===== src/rtl/trap_ctrl.sv =====
// Machine-mode trap sequencer: prioritises interrupts, exceptions and mret, then
// walks a fixed IDLE -> COMMIT -> REDIRECT sequence. Also owns mtime/mtimecmp.
module trap_ctrl #(
    parameter int unsigned TICK_DIV         = 1,
    parameter logic [31:0] MTVEC_ALIGN_MASK = 32'hFFFF_FFFC
) (
    input  logic        clk,
    input  logic        rst,
    input  logic        inst_valid,
    input  logic [31:0] pc,
    input  logic        illegal_inst,
    input  logic        ecall,
    input  logic        mret,
    input  logic        ext_irq,
    input  logic        sw_irq,
    input  logic        mstatus_mie,
    input  logic [31:0] mie,
    input  logic [31:0] mtvec,
    input  logic [31:0] mepc,
    input  logic        tcmp_we,
    input  logic        tcmp_hi,
    input  logic [31:0] tcmp_wdata,
    output logic        stall,
    output logic        trap_take,
    output logic [31:0] trap_cause,
    output logic [31:0] trap_epc,
    output logic        mret_take,
    output logic        redirect_valid,
    output logic [31:0] redirect_pc,
    output logic [31:0] mip,
    output logic [63:0] mtime,
    output logic [1:0]  fsm_state
);

    typedef enum logic [1:0] {
        ST_IDLE     = 2'd0,
        ST_COMMIT   = 2'd1,
        ST_REDIRECT = 2'd2
    } state_t;

    state_t      state, state_nxt;
    logic [63:0] mtimecmp;
    logic [15:0] presc;
    logic        tick;
    logic        mtip;
    logic        mei, msi, mti;
    logic        ev_hit, ev_mret, take;
    logic [31:0] ev_cause;
    logic [31:0] lat_cause, lat_epc, lat_target;
    logic        lat_mret;
    logic        unused_mie_bits;

    assign unused_mie_bits = ^{mie[31:12], mie[10:8], mie[6:4], mie[2:0]};
    assign fsm_state       = state;

    // Timer: prescaler wraps every TICK_DIV cycles and advances mtime; runs during stall.
    assign tick = (presc == 16'(TICK_DIV - 1));
    assign mtip = (mtime >= mtimecmp);

    always_ff @(posedge clk) begin
        if (rst) begin
            presc    <= 16'd0;
            mtime    <= 64'd0;
            mtimecmp <= 64'hFFFF_FFFF_FFFF_FFFF;
        end else begin
            presc <= tick ? 16'd0 : presc + 16'd1;
            if (tick)
                mtime <= mtime + 64'd1;
            if (tcmp_we) begin
                if (tcmp_hi)
                    mtimecmp[63:32] <= tcmp_wdata;
                else
                    mtimecmp[31:0]  <= tcmp_wdata;
            end
        end
    end

    assign mip = {20'd0, ext_irq, 3'd0, mtip, 3'd0, sw_irq, 3'd0};

    assign mei = ext_irq & mie[11] & mstatus_mie;
    assign msi = sw_irq  & mie[3]  & mstatus_mie;
    assign mti = mtip    & mie[7]  & mstatus_mie;

    // Priority encoder; a winning interrupt discards the instruction's own flags.
    always_comb begin
        ev_hit   = 1'b1;
        ev_mret  = 1'b0;
        ev_cause = 32'd0;
        if (mei)               ev_cause = 32'h8000_000B;
        else if (msi)          ev_cause = 32'h8000_0003;
        else if (mti)          ev_cause = 32'h8000_0007;
        else if (illegal_inst) ev_cause = 32'h0000_0002;
        else if (ecall)        ev_cause = 32'h0000_000B;
        else if (mret)         ev_mret  = 1'b1;
        else                   ev_hit   = 1'b0;
    end

    assign take = (state == ST_IDLE) && inst_valid && ev_hit;

    always_ff @(posedge clk) begin
        if (rst) begin
            state      <= ST_IDLE;
            lat_cause  <= 32'd0;
            lat_epc    <= 32'd0;
            lat_target <= 32'd0;
            lat_mret   <= 1'b0;
        end else begin
            state <= state_nxt;
            if (take) begin
                lat_cause  <= ev_cause;
                lat_epc    <= pc;
                lat_mret   <= ev_mret;
                lat_target <= ev_mret ? mepc : (mtvec & MTVEC_ALIGN_MASK);
            end
        end
    end

    always_comb begin
        state_nxt = state;
        case (state)
            ST_IDLE:     if (take) state_nxt = ST_COMMIT;
            ST_COMMIT:   state_nxt = ST_REDIRECT;
            ST_REDIRECT: state_nxt = ST_IDLE;
            default:     state_nxt = ST_IDLE;
        endcase
    end

    // Pulses are single-cycle and unconditional (no ready); rst masks any in flight.
    always_comb begin
        stall          = !rst && (take || state != ST_IDLE);
        trap_take      = !rst && state == ST_COMMIT && !lat_mret;
        mret_take      = !rst && state == ST_COMMIT && lat_mret;
        redirect_valid = !rst && state == ST_REDIRECT;
        trap_cause     = trap_take ? lat_cause : 32'd0;
        trap_epc       = trap_take ? lat_epc : 32'd0;
        redirect_pc    = redirect_valid ? lat_target : 32'd0;
    end

endmodule

===== config.mk =====
export PLATFORM = ihp-sg13g2
export DESIGN_NAME = trap_ctrl
export DESIGN_NICKNAME = d
export VERILOG_FILES = /design/src/rtl/trap_ctrl.sv
export SDC_FILE = /design/constraint.sdc
export NUM_CORES = 1
export LEC_CHECK = 0
export ABC_AREA = 1
export BUFFER_PORTS_ARGS = -buffer_cell sg13g2_buf_2
export CORE_UTILIZATION = 40
export CTS_CLUSTER_DIAMETER = 60
export DETAILED_ROUTE_END_ITERATION = 12
export PLACE_DENSITY_LB_ADDON = 0.15
export SLEW_MARGIN = 25
export SYNTH_ARGS = -nofsm -noshare
export SYNTH_HDL_FRONTEND = slang
export SYNTH_SLANG_ARGS = --single-unit

===== constraint.sdc =====
create_clock -name clk -period 2.2 [get_ports clk]
set_input_delay 0.22 -clock clk [delete_from_list [all_inputs] [get_ports clk]]
set_output_delay 0.22 -clock clk [all_outputs]
set_load 0.1 [all_outputs]

==> results of run 1 <==
-- cells by family (layout without fill, tap and decap cells) --
logic type | Yosys count | after routing
other cells | 2 | 272
simple gates | 853 | 853
flops | 216 | 216
xor+xnor | 5 | 5
buf+inv | 380 | 863
compound gates | 258 | 258
-- cell usage in the layout, fill, tap and decap left out, types with 13 or more instances in the layout --
| master | instances |
|---|---|
| a21oi_1 | 112 |
| a22oi_1 | 24 |
| buf_1 | 221 |
| buf_16 | 95 |
| buf_2 | 258 |
| buf_8 | 26 |
| dfrbpq_1 | 184 |
| dfrbpq_2 | 32 |
| inv_1 | 221 |
| inv_2 | 26 |
| nand2_1 | 227 |
| nand2_2 | 81 |
| nand3_1 | 23 |
| nand4_1 | 51 |
| nor2_1 | 234 |
| nor2_2 | 56 |
| nor2b_1 | 52 |
| nor3_1 | 64 |
| nor3_2 | 14 |
| nor4_2 | 13 |
| o21ai_1 | 106 |
| tiehi | 216 |
| tielo | 56 |
-- stage by stage --
stage / instance area (um^2) / setup TNS (ns) / utilization, % / instances / hold slack (ns)
CTS: 31740 / -0.004056 / 56.99 / 2427 / 0.08738
global placement: 29250 / -0.004801 / 52.52 / 2337 / 0.2813
floorplan: 24640 / -3.227 / - / 1984 / 0.2687
finish: 33200 / 0 / 59.62 / 2467 / 0.09828
global route: 33200 / -7.172 / 59.62 / 2467 / 0.06265
detailed placement: 29260 / -0.6452 / 52.55 / 2339 / 0.2864
-- sequential cells by signal, summed over array words and instances, names as in the netlist --
register and count:
presc 16, lat_epc 32, fsm_state 2, mtimecmp 64
mtime 64, lat_cause 5, lat_target 32, lat_mret 1
-- cell usage after synthesis, types with 23 or more instances --
| master | instances |
|---|---|
| dfrbpq_1 | 216 |
| nand4_1 | 51 |
| nor2_1 | 278 |
| a22oi_1 | 24 |
| a21oi_1 | 121 |
| nor3_1 | 74 |
| inv_1 | 229 |
| nand3_1 | 23 |
| o21ai_1 | 106 |
| nand2_1 | 297 |
| nor2b_1 | 54 |
| buf_1 | 117 |
-- critical path, stage by stage (launching register included) --
cell	delay [ns]
dfrbpq_2	0.19
buf_2	0.08
nand3_1	0.10
inv_1	0.07
nand4_1	0.17
buf_4	0.13
buf_1	0.07
nor3_1	0.13
buf_2	0.12
nand3_1	0.09
buf_4	0.11
nor3_2	0.09
nand2_1	0.13
nor4_2	0.14
and2_1	0.13
nand4_1	0.12
o21ai_1	0.12
a21oi_1	0.05
-- cell type report --
type                    instances  area [um^2]
inverters                     239         1361
repair buffers                552         6820
tie cells                     272         1974
multi-input cells            1116        10130
clock inverters                18        139.7
flip-flops and latches        216        10640
fillers                      3145        22480
clock buffers                  54         2134
-- how the worst min path moves through the flow --
stage                         end  slack [ns]
finish              lat_target[0]         0.1
global route        lat_target[0]        0.06
CTS                 lat_target[0]        0.09
detailed placement   lat_cause[1]        0.29
global placement     lat_cause[1]        0.28
floorplan            lat_cause[1]        0.27
-- timing repair --
item,in CTS,in global routing
pin swaps,6,91
endpoints found under the setup margin,18,92
gates resized for setup,18,221
setup buffers,18,46
-- report_power, final --
part | internal [uW] | switching (uW) | total [uW]
Clock | 3120 | 1430 | 4550
Sequential | 5440 | 51.0 | 5490
Combinational | 417 | 733 | 1150
-- routing by layer --
layer	track usage [%]	wire (um)	up-vias
Metal1	-	-	6812
Metal5	0	49	-
Metal2	22.74	30170	5537
Metal4	0.03453	1088	6
Metal3	16.14	25750	223
==> metrics.md, run 1 <==
| Metric | Value |
|---|---|
| Status | finished clean |
| Post-Syn Area | 22650 um^2 |
| Final setup margin | 0.02579 ns |
| CTS Buf Count | 43 |
| First-pass GRT wire length | 84.32 mm |
| Post-DP HPWL | 46.11 mm |
| Area contributors post-synth | dfrbpq_1, nand2_1, nor2_1 |
| HP Class | input pin to flip-flop |
| Count of final setup violators | 0 |
| Grt total ovfl | 0 |
| Critical path startpoint category | flip-flop |
| Primary FF master, synth | dfrbpq_1 |
| CP Data Required Time | 2.38 ns |
| Crit-path max FO | 3 |
| WL/cell | 23.13 um |
| Number of global-route vias before repair | 12838 |
| DRT Pass-1 Iters | 5 |
| Max IR drop VDD | 22340 uV |
| # clock sinks | 216 |
| Port Buf Inserts | 281 |
| Layout Nets | 2611 |
| DP Worst Slack | -0.09250 ns |
| Syn Inst Count | 1714 |
| Final slew viol count | 0 |
| Final Total Pwr | 11190 uW |
| R2R cell count | 17 |
| TritonCTS clock tree | done |
| Antenna cells | 0 |
| Vias | 12578 |
| Initial antenna violation count | 0 |
| Vias per cell | 5.099 |
| Max clock buf depth | 3 |
| WHS Path Cells | 3 |
| Largest family of logic cells by synthesized area | simple AND/OR/NAND/NOR gates |
| WL final | 57.06 mm |
| Crit path arrival time | 2.35 ns |
| Max capacitance violation total | 0 |
| Skew-Pair Late Insertion Delay | 0.31 ns |
| Clk slew on worst S/H paths | 0.02 ns |
| P&R area growth vs syn | 46.60% |
| Synthesis warning total | 1 |
| Die Ht | 272.9 um |
| CP Class | flip-flop to flip-flop |
| Seq/Total Area, Yosys | 46.73% |
| Crit. End Element | flip-flop |
| Unrepaired setup endpoints after global routing | yes |
| Seq cells post-synth | 216 |
| Number of remaining DRC errors | 0 |
| Gpl congestion | 0.6072 |
| Max-slew headroom at the worst pin | 83.43% |
| FP Rows | 62 |
| Tap cells | 0 |
| Clock Skew | 0.01480 ns |
| Slew @ Worst Pin | 0.4155 ns |
| Most area-hungry cell type in the Yosys netlist | dfrbpq_1 |
| Worst R2R End | mtime[63] |
| Initial DRC count | 620 |
| Die width | 272.9 um |
| Reg2reg start | mtime[2] |
| Starting density of the core | 40.67% |
| Post-route ant nets | 0 |
| Fin crit share | 98.83% |
| XOR/XNOR share of the synthesized area | 0.3205% |
| Tot GR Track Use | 9.581% |
| Yosys top cell area share | 46.73% |
| Critical Path Source | mtime[2] |
| Multiplexer share of the synthesized area | 0% |
| Capture point of the worst path | mtime[63] |
| Root buffer cell | buf_8 |
| Simple-gate portion of the synthesized area | 31.18% |
| Largest net degree at the start of global routing | 9 |
| Worst hold start | mepc[0] |
| Die footprint | 74500 um^2 |
| Core outline area | 55680 um^2 |
| Leakage | 1.624 uW |
| Pwr dens | 337.1 nW/um^2 |
| H-tree levels | 3 |
| Io pins | 369 |
| Compound-Gate Fraction of Synth Area | 10.68% |
| Fraction of layout cells with a size suffix above 1 | 25.66% |
| Crit path time final | 2.174 ns |
| Final Hold Fails | 0 |
| Max frequency | 459.9 MHz |
| Setup slack, reg-to-reg | 0.03 ns |
| # hold bufs at CTS | 0 |
| Pins over their fanout limit | 0 |
| Synth cell types | 36 |
| Avg Cell Area, Syn | 13.21 um^2 |
Power figures use the tool's default switching activity.
==> run 2: changes to the inputs <==
--- a/config.mk
+++ b/config.mk
@@ -6,7 +6,7 @@
 export NUM_CORES = 1
 export LEC_CHECK = 0
-export ABC_AREA = 1
 export BUFFER_PORTS_ARGS = -buffer_cell sg13g2_buf_2
 export CORE_UTILIZATION = 40
+export CTS_BUF_LIST = sg13g2_buf_2
 export CTS_CLUSTER_DIAMETER = 60
 export DETAILED_ROUTE_END_ITERATION = 12
==> constraint.sdc (replaced) <==
create_clock -name clk -period 2.2 [get_ports clk]
set_input_delay 0.11 -clock clk [delete_from_list [all_inputs] [get_ports clk]]
set_output_delay 0.11 -clock clk [all_outputs]
set_load 0.1 [all_outputs]
==> metrics.md, run 2 <==
| Metric | Value |
|---|---|
| Seq/Total Area, Yosys | 47.23% (+0.50 points) |
| Layout fillers | 3132 (-0.41%) |
| Simple-gate portion of the synthesized area | 23.66% (-7.5 points) |
| Initial DRC count | 567 (-8.5%) |
| Root buffer cell | buf_2 |
| Post-Syn Area | 22410 um^2 (-1.1%) |
| Crit. End Element | output port |
| Yosys top cell area share | 47.23% (+0.50 points) |
| Vias per cell | 5.131 (+0.64%) |
| Post-synth top cells | dfrbpq_1, buf_1, nor2_1 |
| Final slew viol count | 0 (unchanged) |
| Fraction of layout cells with a size suffix above 1 | 21.79% (-3.9 points) |
| Initial antenna violation count | 0 (unchanged) |
| Final setup margin | -0.2311 ns (-0.2569 ns) |
| Largest net degree at the start of global routing | 9 (unchanged) |
| DRT Pass-1 Iters | 4 (-1) |
| Clk slew on worst S/H paths | 0.10 ns (+0.08 ns) |
| Most area-hungry cell type in the Yosys netlist | dfrbpq_1 |
| Area contributors post-synth | dfrbpq_1, buf_1, a221oi_1 |
| Sequential cell area | 10660 um^2 (+0.17%) |
| Max-slew headroom at the worst pin | 84.99% (+1.6 points) |
| Post-route ant nets | 0 (unchanged) |
| H-tree levels | 3 (unchanged) |
| Setup TNS | -2.877 ns (-2.877 ns) |
| Wl on Metal2 | 31.04 mm (+2.9%) |
| TritonCTS clock tree | done |
| Die width | 271.7 um (-0.47%) |
| Max capacitance violation total | 0 (unchanged) |
| WL/cell | 24.53 um (+6.1%) |
| Max frequency | 411.3 MHz (-11%) |
| Most common cell after layout, fill and taps aside | buf_2 |
| HP Class | input pin to flip-flop |
| CP Class | flip-flop to output port |
| Most common cell in the netlist | dfrbpq_1 |
| Wire length on Metal3 | 23.23 mm (-9.8%) |
| CTS Buf Count | 45 (+4.7%) |
| # clock sinks | 216 (unchanged) |
| Grt total ovfl | 0 (unchanged) |
| Avg Cell Area, Syn | 15.48 um^2 (+17%) |
| Largest family of logic cells by synthesized area | simple AND/OR/NAND/NOR gates |
| Starting density of the core | 40.48% (-0.19 points) |
| Setup slack, reg-to-reg | -0.09 ns (-0.12 ns) |
| XOR/XNOR share of the synthesized area | 6.867% (+6.5 points) |
| Syn Inst Count | 1447 (-16%) |
| Vias | 11612 (-7.7%) |
| Leakage | 1.697 uW (+4.5%) |
| Seq cells post-synth | 216 (unchanged) |
| Fin crit share | 110.5% (+12 points) |
| Status | complete, but fails checks |
| Primary FF master, synth | dfrbpq_1 |
| Tap cells | 0 (unchanged) |
| Post-DP HPWL | 43.62 mm (-5.4%) |
| Die footprint | 73810 um^2 (-0.93%) |
| Crit-path max FO | 3 (unchanged) |
| Most frequent cells in the layout | buf_2, tiehi, dfrbpq_1 |
| Multi-input gate area | 10220 um^2 (+0.82%) |
| Pwr dens | 256.8 nW/um^2 (-24%) |
| Antenna cells | 0 (unchanged) |
| Skew-Pair Late Insertion Delay | 0.49 ns (+0.18 ns) |
| WL final | 55.52 mm (-2.7%) |
| Critical path startpoint category | flip-flop |
| Max clock buf depth | 3 (unchanged) |
| Number of global-route vias before repair | 12238 (-4.7%) |
| Port Buf Inserts | 281 (unchanged) |
| P&R area growth vs syn | 37.90% |
| Count of final setup violators | 60 (+60) |
| Layout Nets | 2409 (-7.7%) |
| WHS Path Cells | 5 (+2) |
| Core outline area | 55350 um^2 (-0.61%) |
| Tot GR Track Use | 9.562% (-0.020 points) |
| Pins over their fanout limit | 0 (unchanged) |
| Crit path time final | 2.431 ns (+0.2569 ns) |
| Reg2reg start | mtime[19] |
| Violated checks | setup timing |
| Compound-Gate Fraction of Synth Area | 11.13% (+0.44 points) |
| Worst hold start | ecall |
| Final Hold Fails | 0 (unchanged) |
| Final Total Pwr | 7934 uW (-29%) |
| CP Data Required Time | 2.09 ns (-0.29 ns) |
| Die Ht | 271.7 um (-0.47%) |
| WHS Endpoint | lat_cause[0] |
| Io pins | 369 (unchanged) |
| Multiplexer share of the synthesized area | 3.239% (+3.2 points) |
| Max IR drop VDD | 5881 uV (-74%) |
| Hold Slack | 0.06317 ns (-0.03511 ns) |
| Synth cell types | 31 (-14%) |
| Crit path arrival time | 2.32 ns (-0.03 ns) |
| Clock Skew | 0.08073 ns (+0.06593 ns) |
| WL Metal4 | 1.255 mm (+15%) |
| Top flop regs | mtime (64), mtimecmp (64) |
| Gpl congestion | 0.5662 (-6.8%) |
| Unrepaired setup endpoints after global routing | yes |
| R2R cell count | 16 (-1) |
| FP Rows | 62 (unchanged) |
| Worst R2R End | lat_epc[1] |
| Number of remaining DRC errors | 0 (unchanged) |
| First-pass GRT wire length | 84.02 mm (-0.35%) |
| Synthesis warning total | 1 (unchanged) |
| Slew @ Worst Pin | 0.3763 ns (-0.03921 ns) |
==> run 2: cell types whose count changed after synthesis, sizes merged, moves of 34 or more <==
cell | before | now
nor3 | 78 | 23
nor2 | 290 | 131
mux2 | 0 | 40
xor2 | 2 | 36
nand2 | 308 | 75
xnor2 | 3 | 70
a221oi | 6 | 75
a21oi | 121 | 72
inv | 239 | 85
and2 | 8 | 80
or2 | 1 | 59
nand3 | 23 | 69
o21ai | 106 | 67
nand2b | 6 | 68
==> run 2: layout make-up <==
cell class | count | share of cell area (%)
Multi-Input combinational cell | 970 | 33.06
Sequential cell | 216 | 34.49
Clock inverter | 23 | 0.6401
Clock buffer | 49 | 1.439
Inverter | 85 | 1.509
Timing Repair Buffer | 648 | 22.47
Tie cell | 272 | 6.389
==> run 2: worst max-delay path: stages (launching register included) <==
cell and delay (ns):
dfrbpq_2 0.22, buf_1 0.08, a221oi_1 0.17, and4_1 0.21
nand4_1 0.12, buf_2 0.12, a21o_2 0.15, o21ai_1 0.10
o21ai_1 0.10, buf_4 0.10, nand3_1 0.07, buf_8 0.10
nand2_2 0.04, a21oi_2 0.11, buf_16 0.12
==> run 2: kinds of logic (layout without fill, tap and decap cells) <==
family	Yosys count	count (layout)
compound gates	226	226
other cells	2	272
simple gates	598	598
xor+xnor	106	106
mux	40	40
flops	216	216
buf+inv	259	805
==> run 2: metal layers <==
| layer | up-vias | global-route usage [%] | share of wire (%) |
|---|---|---|---|
| Metal5 | - | 0 | 0 |
| Metal1 | 6291 | - | - |
| Metal3 | 188 | 14.74 | 42 |
| Metal4 | 0 | 0.2271 | 2.3 |
| Metal2 | 5133 | 24.21 | 56 |
==> run 2: worst max-delay path by stage <==
stage | slack [ns] | from | to | cells past startpoint
after floorplan | -0.02 | mtime[59] | stall | 13
after global routing | -0.47 | mtime[19] | stall | 14
after detailed placement | -0.03 | mtimecmp[59] | lat_target[10] | 12
final | -0.23 | mtime[19] | stall | 14
after global placement | -0.03 | presc[11] | mtime[59] | 15
after CTS | -0.27 | mtimecmp[20] | stall | 14
==> run 2: stage by stage <==
stage	utilization (%)	cell area, um^2	cells	worst slack, ns
floorplan	-	24440	1717	-0.01688
global placement	49.80	27560	2031	-0.02509
detailed placement	49.80	27560	2031	-0.03484
CTS	55.19	30540	2246	-0.2662
global route	55.83	30900	2263	-0.4670
finish	55.83	30900	2263	-0.2311
==> run 2: report_power, final <==
group,internal [uW],switching [uW]
sequential,5300,62.1
combinational,407,606
clock,515,1040
total,6220,1710
==> run 2: what timing repair did <==
item,4_1_cts,5_1_grt
endpoints found under the setup margin,43,121
setup buffers,45,30
hold buffers,129,0
pin swaps,30,53
gates resized for setup,32,55
hold endpoints to repair,132,0
